==> src/rtl/lane_scene_renderer.sv <==
// Per-pixel lane/traffic/player compositor with overlap detection and the
// IDLE/RUN/CRASH/OVER game sequencer. One register stage between counts and rgb.
module lane_scene_renderer #(
  parameter int          H_ACTIVE     = 640,
  parameter int          V_ACTIVE     = 480,
  parameter int          N_LANES      = 3,
  parameter int          LANE_W       = 207,
  parameter int          BORDER_W     = 5,
  parameter int          N_SLOTS      = 4,
  parameter int          OBJ_W        = 80,
  parameter int          OBJ_H        = 80,
  parameter int          DASH_LEN     = 32,
  parameter int          FLASH_FRAMES = 16,
  parameter logic [23:0] C_LANE       = 24'hFFFFFF,
  parameter logic [23:0] C_DASH       = 24'hFFFF00,
  parameter logic [23:0] C_TRAFFIC    = 24'hFF0000,
  parameter logic [23:0] C_PLAYER     = 24'h0000FF,
  parameter logic [23:0] C_CRASH      = 24'hFF00FF
) (
  input  logic                   clk,
  input  logic                   rst,
  input  logic [9:0]             h_count,
  input  logic [9:0]             v_count,
  input  logic                   frame_tick,
  input  logic                   start,
  input  logic [3:0]             scroll_step,
  input  logic [9:0]             player_x,
  input  logic [9:0]             player_y,
  input  logic [N_SLOTS-1:0]     slot_active,
  input  logic [2*N_SLOTS-1:0]   slot_lane,
  input  logic [10*N_SLOTS-1:0]  slot_y,
  output logic [23:0]            rgb,
  output logic                   game_active,
  output logic [1:0]             state,
  output logic                   collision,
  output logic [N_SLOTS-1:0]     hit_slot
);

  localparam int SW    = $clog2(2 * DASH_LEN);
  localparam int FW    = $clog2(FLASH_FRAMES + 1);
  localparam int PITCH = LANE_W + BORDER_W;
  localparam int OFS   = (LANE_W - OBJ_W) / 2;

  typedef enum logic [1:0] {IDLE = 2'd0, RUN = 2'd1, CRASH = 2'd2, OVER = 2'd3} state_t;

  state_t             state_q, state_d;
  logic [SW-1:0]      scroll_q, scroll_d;
  logic [FW-1:0]      flash_q, flash_d;
  logic [N_SLOTS-1:0] hit_acc_q, hit_acc_d;
  logic [N_SLOTS-1:0] hit_slot_q, hit_slot_d;
  logic               collision_q, collision_d;
  logic [23:0]        rgb_q, rgb_d;

  logic [10:0]        hx, vy;
  logic               active_px;
  logic               in_lane, in_div, in_player, dash_on;
  logic [N_SLOTS-1:0] in_slot;
  logic signed [11:0] hs, pl_l, pl_r;
  logic [SW-1:0]      dphase;
  logic [FW-1:0]      flash_el;
  logic [23:0]        player_col;

  assign hx        = {1'b0, h_count};
  assign vy        = {1'b0, v_count};
  assign active_px = (hx < 11'(H_ACTIVE)) && (vy < 11'(V_ACTIVE));

  always_comb begin
    in_lane = 1'b0;
    in_div  = 1'b0;
    for (int k = 0; k < N_LANES; k++) begin
      if (hx >= 11'(k * PITCH) && hx < 11'(k * PITCH + LANE_W)) in_lane = 1'b1;
      if (k < N_LANES - 1 && hx >= 11'(k * PITCH + LANE_W) && hx < 11'((k + 1) * PITCH))
        in_div = 1'b1;
    end
  end

  // Bounds in 11 bits so an object near the bottom clips instead of wrapping to the top.
  always_comb begin
    logic [10:0] sx, sy;
    sx      = '0;
    sy      = '0;
    in_slot = '0;
    for (int i = 0; i < N_SLOTS; i++) begin
      sx = 11'(OFS) + 11'(PITCH) * {9'd0, slot_lane[2*i +: 2]};
      sy = {1'b0, slot_y[10*i +: 10]};
      if (slot_active[i] && int'(slot_lane[2*i +: 2]) < N_LANES)
        in_slot[i] = (hx >= sx) && (hx < sx + 11'(OBJ_W)) &&
                     (vy >= sy) && (vy < sy + 11'(OBJ_H));
    end
  end

  assign hs        = $signed({2'b00, h_count});
  assign pl_l      = $signed({2'b00, player_x}) - $signed(12'(OBJ_W / 2));
  assign pl_r      = $signed({2'b00, player_x}) + $signed(12'(OBJ_W / 2));
  assign in_player = (hs >= pl_l) && (hs < pl_r) &&
                     (vy >= {1'b0, player_y}) && (vy < {1'b0, player_y} + 11'(OBJ_H));

  // Dash period is a power of two, so the top phase bit selects dash vs gap.
  assign dphase  = v_count[SW-1:0] - scroll_q;
  assign dash_on = ~dphase[SW-1];

  assign flash_el = FW'(FLASH_FRAMES - 1) - flash_q;

  always_comb begin
    player_col = C_PLAYER;
    if (state_q == OVER)       player_col = C_CRASH;
    else if (state_q == CRASH) player_col = flash_el[1] ? C_PLAYER : C_CRASH;
  end

  always_comb begin
    rgb_d = 24'h000000;
    if (active_px) begin
      if (in_player)     rgb_d = player_col;
      else if (|in_slot) rgb_d = C_TRAFFIC;
      else if (in_div)   rgb_d = dash_on ? C_DASH : 24'h000000;
      else if (in_lane)  rgb_d = C_LANE;
    end
  end

  always_comb begin
    state_d     = state_q;
    scroll_d    = scroll_q;
    flash_d     = flash_q;
    hit_slot_d  = hit_slot_q;
    collision_d = 1'b0;
    hit_acc_d   = frame_tick ? '0 : hit_acc_q;
    case (state_q)
      IDLE: begin
        if (start) begin
          state_d  = RUN;
          scroll_d = '0;
        end
      end
      RUN: begin
        if (!frame_tick && active_px)
          hit_acc_d = hit_acc_q | (in_slot & {N_SLOTS{in_player}});
        if (frame_tick) begin
          if (|hit_acc_q) begin
            state_d     = CRASH;
            hit_slot_d  = hit_acc_q;
            collision_d = 1'b1;
            flash_d     = FW'(FLASH_FRAMES - 1);
          end else begin
            scroll_d = scroll_q + SW'(scroll_step);
          end
        end
      end
      CRASH: begin
        if (frame_tick) begin
          if (flash_q == '0) state_d = OVER;
          else               flash_d = flash_q - 1'b1;
        end
      end
      OVER: begin
        if (start) begin
          state_d    = RUN;
          scroll_d   = '0;
          hit_slot_d = '0;
        end
      end
      default: state_d = IDLE;
    endcase
  end

  always_ff @(posedge clk or negedge rst) begin
    if (!rst) begin
      state_q     <= IDLE;
      scroll_q    <= '0;
      flash_q     <= '0;
      hit_acc_q   <= '0;
      hit_slot_q  <= '0;
      collision_q <= 1'b0;
      rgb_q       <= 24'h000000;
    end else begin
      state_q     <= state_d;
      scroll_q    <= scroll_d;
      flash_q     <= flash_d;
      hit_acc_q   <= hit_acc_d;
      hit_slot_q  <= hit_slot_d;
      collision_q <= collision_d;
      rgb_q       <= rgb_d;
    end
  end

  assign rgb         = rgb_q;
  assign state       = state_q;
  assign game_active = (state_q == RUN);
  assign collision   = collision_q;
  assign hit_slot    = hit_slot_q;

endmodule

==> config.mk <==
export PLATFORM = asap7
export DESIGN_NAME = lane_scene_renderer
export DESIGN_NICKNAME = d
export VERILOG_FILES = /design/src/rtl/lane_scene_renderer.sv
export SDC_FILE = /design/constraint.sdc
export NUM_CORES = 1
export LEC_CHECK = 0
export BUFFER_PORTS_ARGS = -buffer_cell BUFx2_ASAP7_75t_R
export CAP_MARGIN = 20
export CORE_ASPECT_RATIO = 1.1
export CORE_MARGIN = 1.2
export CORE_UTILIZATION = 55
export CORNER = TC
export DETAILED_ROUTE_END_ITERATION = 16
export PLACE_DENSITY_LB_ADDON = 0.08
export SLEW_MARGIN = 20
export SYNTH_ARGS = -nofsm -noshare
export SYNTH_HDL_FRONTEND = slang
export SYNTH_SLANG_ARGS = --single-unit
==> constraint.sdc <==
# times in ps, capacitances in fF
create_clock -name clk -period 420 [get_ports clk]
set_clock_uncertainty 10 [all_clocks]
set_input_delay 42 -clock clk [delete_from_list [all_inputs] [get_ports clk]]
set_output_delay 42 -clock clk [all_outputs]
set_load 10 [all_outputs]
---- Word-level counts from Yosys, hierarchy flattened ----
Cells that the tools add are included.
storage, ports and cells
  bits in registers ....................... 46
  bits in latches ......................... 0
  RAM bits ................................ 0
  bits in read-only memories .............. 0
  bits of input ports ..................... 100
  word-level logic and storage cells ...... 159
  memories ................................ 0
cells by class
  add/sub/neg operators ................... 19
  multipliers ............................. 4
  divide/modulo/power cells ............... 0
  $lt $le $gt $ge ......................... 35
  eq/ne operators ......................... 11
  shift-type cells ........................ 0
  multiplexer cells ....................... 43
  bitwise operators ....................... 2
  reduce and logical (&&, ||, !) cells .... 38
operators with widths
  operator                                                             count
  2-to-1 mux 24 bit                                                    9
  < comparator 10 x 11 -> 1 bit                                        10
  adder 10 x 7 -> 11 bit (second input constant)                       5
  greater-or-equal comparator 10 bit                                   5
  adder 11 x 7 -> 11 bit (second input constant)                       4
  adder 6 x 10 -> 11 bit (first input constant)                        4
  greater-or-equal comparator 10 x 11 -> 1 bit                         4
  multiplier 6 x 2 -> 8 bit (first input constant)                     4
  < comparator 10 x 9 -> 1 bit (second input constant)                 3
  logical AND 1 bit                                                    25
  2-to-1 mux 4 bit                                                     6
  greater-or-equal comparator 10 x 8 -> 1 bit (second input constant)  2
  greater-or-equal comparator 10 x 9 -> 1 bit (second input constant)  2
  < comparator 10 bit (second input constant)                          2
  < comparator 10 x 8 -> 1 bit (second input constant)                 2
  2-to-1 mux 5 bit                                                     4
  2-to-1 mux 6 bit                                                     3
  2-to-1 mux 1 bit                                                     12
  one-hot mux 6 bit (2 select lines)                                   1
  adder 10 x 6 -> 11 bit (second input constant)                       1
  greater-or-equal comparator 11 bit                                   1
  subtractor 10 x 6 -> 11 bit (second input constant)                  1
  2-to-1 mux 2 bit                                                     5
  inequality test 2 bit (second input constant)                        5
  21 further kinds                                                     32

---- Logic depth before layout (Yosys ltp) ----
Gate-level depths: netlist of run 1.
  depth after elaboration ................. 12
  gate-level depth with buffers ........... 11
  mapped depth without buffers ............ 9

---- Worst setup path after synthesis of run 1 ----
OpenSTA, ideal clock, no wires.
  path kind ............................... input to register
  start point ............................. input port player_y[4]
  end point ............................... register hit_acc_q[2]
  data arrival time ....................... 343.0 ps
  required time ........................... 381.4 ps
  path slack .............................. 38.4 ps
  stages .................................. 10
  buffers on the path ..................... 1
  path through ............................ BUFx2 -> AO21x1 -> AND2x2 -> XNOR2x2 -> AND2x2 -> OR3x1 -> OA211x2 -> OR5x1 -> OR3x2 -> OAI22x1
on the way
  word-level cells in the longest chain between the ends .. 7
  elaborated cells between the ends (all ways) .. 9
  classes of those cells .................. 1 x add/sub; 2 x order compare; 2 x mux; 2 x bitwise; 2 x reduce/logical
RTL lines
  element                                                                              line    RTL
  start, declared                                                                      28      input logic [9:0] player_y,
  adder 10 x 7 -> 11 bit / greater-or-equal comparator 10 bit (equally long branches)  96      (vy >= {1'b0, player_y}) && (vy < {1'b0, player_y} + 11'(OBJ_H));
  < comparator 10 x 11 -> 1 bit / logical AND 1 bit (equally long branches)            96, 95
  logical AND 1 bit *                                                                  96
  bitwise AND 4 bit *                                                                  136     hit_acc_d = hit_acc_q | (in_slot & {N_SLOTS{in_player}});
  bitwise OR 4 bit *                                                                   136
  2-to-1 mux 4 bit *                                                                   135     if (!frame_tick && active_px)
  2-to-1 mux 4 bit *                                                                   127     case (state_q)
  via hit_acc_d[2]                                                                     49      logic [N_SLOTS-1:0] hit_acc_q, hit_acc_d;
  end signal, assigned                                                                 178     hit_acc_q <= hit_acc_d;
  end, declared                                                                        49
The timed path passes the listed nets; every way through them passes the cells marked *.
A chain may end at the register's enable or synchronous reset.

---- Final worst setup path of run 1 ----
  start point ............................. input port player_x[5]
  end point ............................... register hit_acc_q[2]
on the way
  word-level cells in the longest chain between the ends .. 9
  elaborated cells between the ends (all ways) .. 11
  classes of those cells .................. 2 x add/sub; 2 x order compare; 2 x mux; 2 x bitwise; 3 x reduce/logical
RTL lines
  element                                                                                     line    RTL
  start, declared                                                                             27      input logic [9:0] player_x,
  subtractor 10 x 6 -> 11 bit / adder 10 x 6 -> 11 bit (equally long branches)                93, 94
  greater-or-equal comparator 11 bit / < comparator 10 x 11 -> 1 bit (equally long branches)  95      assign in_player = (hs >= pl_l) && (hs < pl_r) &&
  logical AND 1 bit * (2 in a row)                                                            95
  logical AND 1 bit *                                                                         96
  bitwise AND 4 bit *                                                                         136
  bitwise OR 4 bit *                                                                          136
  2-to-1 mux 4 bit *                                                                          135
  2-to-1 mux 4 bit *                                                                          127
  via hit_acc_d[2]                                                                            49
Marked as above.

==> summary.txt, run 1 <==
Clock network
  – Clk buf depth: 2
  – CTS tree: done
  – Later-pin clock latency in the skew report: 54 ps
  – Root Buffer: BUFx4
  – Post-CTS sizing: 0
  – Clk slew on worst S/H paths: 26 ps
  – CTS buffer count: 3
  – Post-CTS Setup Repair Bufs: 0
  – H-tree Lvls: 1
  – Post-CTS Hold Buffers: 1
  – Clk sinks: 25

Placed design
  – Detailed Place HPWL: 1.68 mm
  – RD Place Congestion: 0.572
  – Port bufs: roughly 130

Run status
  – Outcome: finished clean

Critical path
  – Endpoint arrival time on the critical path: 375 ps
  – Setup crit end kind: flip-flop
  – Worst setup SP type: primary input
  – Reg2reg start: scroll_q[0]$_DFFE_PN0P_
  – Worst reg2reg setup slack: 87 ps
  – CP Class: primary input to flip-flop
  – Worst Path Max Fanout: 6
  – FF-to-FF End: rgb[22]$_DFF_PN0_
  – Reg2Reg Depth: 9
  – Crit path required time: between 400 and 500 ps

Cells and area
  – Number of diodes: 0
  – Fraction of layout cells with a size suffix above 1: 0.450
  – Fillers: 879
  – Area growth syn-to-layout: 11.7%
  – Multi-input gate area: 65.9 um^2
  – Register area: 9.48 um^2
  – Final nets: approximately 1.0k

Timing
  – Worst slew margin: 0.667
  – Hold slack: 5.24 ps
  – Hold Vio Cnt, Final: 0
  – Fmax: 2860 MHz
  – Worst Tran Pin Value: 106 ps
  – Fin crit period: 350 ps
  – Final setup TNS: 0 ps
  – RSZ-0062 raised after global routing: no
  – Final Max Tran Viols: 0
  – Period utilization: 0.832
  – Final setup fails: 0

Synthesis
  – Yosys warning count: 1
  – Synthesized area per cell: 0.109 um^2
  – Most used DFF post-synth: DFFASRHQNx1
  – Post-Syn Area: 86.5 um^2
  – Synth async-reset ratio: 1.00
  – Post-synthesis sequential area ratio: 0.110
  – Top cell type's share of synthesized area: 0.110
  – Cell with the most instances after synthesis: INVx1
  – Top cells by area, synth: DFFASRHQNx1 (11%), XNOR2x2 (7.0%), OA21x2 (6.4%), AO21x1 (6.3%), INVx1 (5.6%)
  – Synthesized instance count: between 700 and 800
  – Register bit total from synthesis: 25
  – Most frequent cells after synthesis: INVx1 (111), BUFx2 (64), AO21x1 (62)
  – Synth area leader: DFFASRHQNx1
  – Yosys cell types: 53

Power
  – Worst-case vdd ir drop: 0.00169 V
  – Power per Cell Area: about 4900 nW/um^2
  – Pleak: 71.2 nW

Drt
  – Wire per inst: a little over 2 um
  – Antenna Nets Post-Route: 0
  – Vias: between 7k and 8k
  – DR pass1 iterations: 4
  – DRC viols: 0
  – Routed wire length: about 2.0 mm
  – Drt initial violations: around 260
  – Vias per inst: just under 8

Floorplanning
  – Starting density of the core: 0.562
  – Die width: about 14 um
  – Core area: 154 um^2
  – Die ar.: 223 um^2
  – Site Rows: 48
  – Ports: 132
  – Die Y: 15.6 um

Hold path
  – Hold crit path type: primary input to async pin

GRT
  – Vias in the first global route: ~7.2k
  – Total track usage: 0.106
  – Grt total ovfl: 0
  – Largest net degree at the start of global routing: 26
  – Global-route wire length before repair: 3.28 mm

Run
  – Max_cap viols: 0
[worst max-delay path by stage]
stage               slack, ps                      to  cells after the start         from
floorplan                  38  hit_acc_q[2]$_DFF_PN0_                     10  player_y[4]
global placement           16  hit_acc_q[2]$_DFF_PN0_                     10  player_x[5]
detailed placement         11  hit_acc_q[2]$_DFF_PN0_                     10  player_x[5]
CTS                        72  hit_acc_q[2]$_DFF_PN0_                     10  player_x[5]
global route               67  hit_acc_q[2]$_DFF_PN0_                     10  player_x[5]
finish                     70  hit_acc_q[2]$_DFF_PN0_                     10  player_x[5]
[layout by cell type (no fill, tap or decap), types with 25 or more instances in the layout]
| master | count |
|---|---|
| AND2x2 | 34 |
| BUFx3 | 26 |
| BUFx2 | 134 |
| TIEHIx1 | 25 |
| XNOR2x2 | 38 |
| INVx1 | 111 |
| OA211x2 | 26 |
| OA21x2 | 54 |
| NAND2x1 | 26 |
| AND3x1 | 37 |
| DFFASRHQNx1 | 25 |
| MAJx2 | 31 |
| AO21x1 | 62 |
| OR3x1 | 40 |
[per-layer routing]
metal  vias to the layer above  share of wire  GRT usage  wire length [um]
M3                         494           0.50      0.225              1010
M5                           0          0.028     0.0177                57
M7                           -              0          0                 0
M4                          54           0.10     0.0287               207
M2                        4147           0.37      0.236               743
M1                        3022              -          -                 -
M6                           0              0          0                 0
[flip-flops by register name (all words and copies together), names as in the netlist]
name and cells:
collision 1, flash_q 5, hit_acc_q 4, hit_slot 4, rgb 3, scroll_q 6, state 2
[layout make-up]
type,instances,share of cell area
tie,25,0.0113
tap,96,0.0290
multi-input combinational,576,0.682
sequential,25,0.0980
clock buffer,4,0.00392
inverter,112,0.0508
timing repair buffer,160,0.125
[kinds of logic after synthesis]
family | share of synthesized area
AOI/OAI and AO/OA | 0.378
xor gates and xnor gates | 0.0911
adders and majority gates | 0.0558
buffers and inverters | 0.129
DFF | 0.110
other | 0.000505
and+or+nand+nor | 0.237
[power breakdown]
part	internal (W)	switching, W	total, W
sequential	0.0000776	0.0000176	0.0000952
combinational	0.000158	0.000187	0.000345
clock	0.0000154	0.0000209	0.0000363
[worst max-delay path: stages]
cell and delay (ps):
BUFx2 25, AO21x2 34, AND3x1 27, XNOR2x1 25, AO221x1 32, AO21x1 27, OA221x2 38, OR5x1 56
OR3x2 47, OAI22x1 18
[through the flow]
step	utilization	instances	setup WS [ps]	power, W	area (um^2)
finish	0.628	998	70.4	0.000476	96.7
global route	0.628	998	67.2	0.000494	96.7
CTS	0.627	997	72.4	0.000476	96.6
detailed placement	0.624	992	10.8	0.000440	96.1
global placement	0.624	992	15.7	0.000435	96.1
floorplan	-	815	38.4	0.000387	87.6
(Power assumes the default switching activity.)
==> inputs of run 2 (changes only) <==
clock period = 350 ps   (was 420 ps; I/O delays follow)
==> summary.txt, run 2 (same netlist as run 1, synthesis figures left out) <==
Run status
  – Outcome: finished with violations
  – Failing checks: hold timing

Drt
  – Vias per inst: 7.47
  – Routed wire length: 2.12 mm
  – Vias: 8036
  – Drt initial violations: between 200 and 250
  – Antenna Nets Post-Route: 0
  – DRC viols: 0
  – DR pass1 iterations: 4
  – Wire per inst: between 1.5 and 2 um

Power
  – Pleak: ~81 nW
  – Int Pwr: 0.000321 W
  – Sw Pwr: 0.000278 W
  – Worst-case vdd ir drop: roughly 0.0021 V
  – Seq pwr share: 0.196
  – Part of the power in combinational logic: 0.731
  – Sw Ratio: 0.463
  – Clk pwr share: 0.073
  – Power per Cell Area: 5730 nW/um^2

Cells and area
  – Most frequent cells in the layout: BUFx2 (134), INVx1 (110), BUFx3 (88), AO21x1 (62), OA21x2 (54)
  – Fillers: 883
  – Area growth syn-to-layout: 20.9%
  – Non-Filler Instances: 1076
  – Fraction of layout cells with a size suffix above 1: 0.497
  – Number of diodes: 0
  – Max FFs per register: 6
  – Largest regs: scroll_q: 6 flops, flash_q: 5 flops
  – Fin util: 0.679
  – Final nets: 1084
  – Largest Register: scroll_q
  – Commonest non-fill, non-tap cell in the layout: BUFx2

Clock network
  – CTS buffer count: 3
  – Post-CTS Setup Repair Bufs: 0
  – Post-CTS sizing: 0
  – Clk sinks: 25
  – Clk slew on worst S/H paths: 27 ps
  – CTS tree: done
  – Later-pin clock latency in the skew report: 54 ps
  – Clk buf depth: 2
  – H-tree Lvls: 1
  – Root Buffer: BUFx4

GRT
  – Vias in the first global route: 7592
  – Global-route wire length before repair: 3.45 mm
  – Grt total ovfl: 0
  – Total track usage: 0.111
  – Largest net degree at the start of global routing: 26

Critical path
  – Worst path slowest cell: DFFASRHQNx1
  – Top cell by count, worst path: MAJx2
  – Setup crit end kind: flip-flop
  – Reg2reg start: scroll_q[0]$_DFFE_PN0P_
  – Crit path buf inv count: 0
  – CP Class: flip-flop to flip-flop
  – FF-to-FF End: rgb[15]$_DFF_PN0_
  – Crit-path max cell delay: 71 ps
  – Worst setup SP type: flip-flop
  – Crit path required time: 377 ps
  – Endpoint arrival time on the critical path: 363 ps
  – Critical path, cell by cell: OR2x2, MAJx2, MAJx2, MAJx2, MAJx2, XNOR2x2, AO21x1, AND2x2, AND3x1
  – Worst Path Max Fanout: 3
  – Top delay family on crit path: adder cells
  – Reg2Reg Depth: 9
  – Worst reg2reg setup slack: 14 ps

Placed design
  – RD Place Congestion: around 0.57
  – Pre-CTS setup slack: -36.3 ps
  – Inst Count DP: 1070
  – Port bufs: 131
  – Detailed Place HPWL: 1.82 mm

Floorplanning
  – Ports: between 100 and 150
  – Die Y: 15.6 um
  – Die width: 14.4 um
  – Die ar.: 223 um^2
  – Core area: roughly 150 um^2
  – Site Rows: 48
  – Starting density of the core: 0.562

Timing
  – Hold Vio Cnt, Final: 7
  – Fmax: approximately 3000 MHz
  – Worst Tran Pin Value: about 110 ps
  – Worst slew margin: 0.648
  – Final setup fails: 0
  – Period utilization: 0.959
  – Fin crit period: 336 ps
  – Final Max Tran Viols: 0
  – Hold slack: -3.35 ps
  – RSZ-0062 raised after global routing: no
  – Final setup margin: 14.5 ps

Run
  – Max_cap viols: 0

Hold path
  – Hold crit path type: primary input to async pin
[run 2: cell count changes in the layout (fill, tap and decap cells not counted), sizes merged]
cell  delta
BUF     +78
[run 2: timing repair]
action,4_1_cts,5_1_grt
setup endpoints to repair,0,0
hold buffers,2,0
endpoints found under the hold margin,28,0
[run 2: worst max path at each step]
stage | startpoint | endpoint | slack, ps | cells past startpoint
after floorplan | player_y[4] | hit_acc_q[0]$_DFF_PN0_ | -13 | 10
after global placement | player_x[4] | hit_acc_q[0]$_DFF_PN0_ | -33 | 10
after detailed placement | player_x[4] | hit_acc_q[0]$_DFF_PN0_ | -36 | 10
after CTS | scroll_q[0]$_DFFE_PN0P_ | rgb[15]$_DFF_PN0_ | 14 | 9
after global routing | scroll_q[0]$_DFFE_PN0P_ | rgb[15]$_DFF_PN0_ | 4 | 9
final | scroll_q[0]$_DFFE_PN0P_ | rgb[15]$_DFF_PN0_ | 14 | 9
[run 2: area by class of cell]
class	instances	area, um^2	area share
Multi-Input combinational cell	576	66.0	0.631
Timing Repair Buffer	238	19.9	0.190
Sequential cell	25	9.48	0.0906
Inverter	112	4.94	0.0473
Tap cell	96	2.80	0.0268
Tie cell	25	1.09	0.0105
Clock buffer	4	0.379	0.00362
[run 2: power groups by stage]
stage,clock (W),sequential [W],combinational (W)
final,0.0000439,0.000117,0.000438
after detailed placement,0,0.000119,0.000435
after global placement,0,0.000118,0.000429
after global routing,0.0000455,0.000119,0.000456
after CTS,0.0000433,0.000117,0.000437
after floorplan,0,0.000114,0.000354
[run 2: per-layer routing]
layer  global-route usage  wire [um]  vias up
M5                 0.0194         56        0
M4                 0.0267        207       49
M2                  0.242        761     4327
M3                  0.245       1090      483
M7                      0          0        -
M1                      -          -     3177
M6                      0          0        0
[run 2: per-stage QoR]
| stage | area [um^2] | total power [W] | setup TNS (ps) | hold slack (ps) |
|---|---|---|---|---|
| global route | 105 | 0.000620 | 0 | 0.540 |
| CTS | 105 | 0.000597 | 0 | 1.38 |
| floorplan | 88.3 | 0.000467 | -36.4 | 3.84 |
| global placement | 104 | 0.000547 | -156 | 44.9 |
| finish | 105 | 0.000599 | 0 | -3.35 |
| detailed placement | 104 | 0.000554 | -182 | 45.7 |
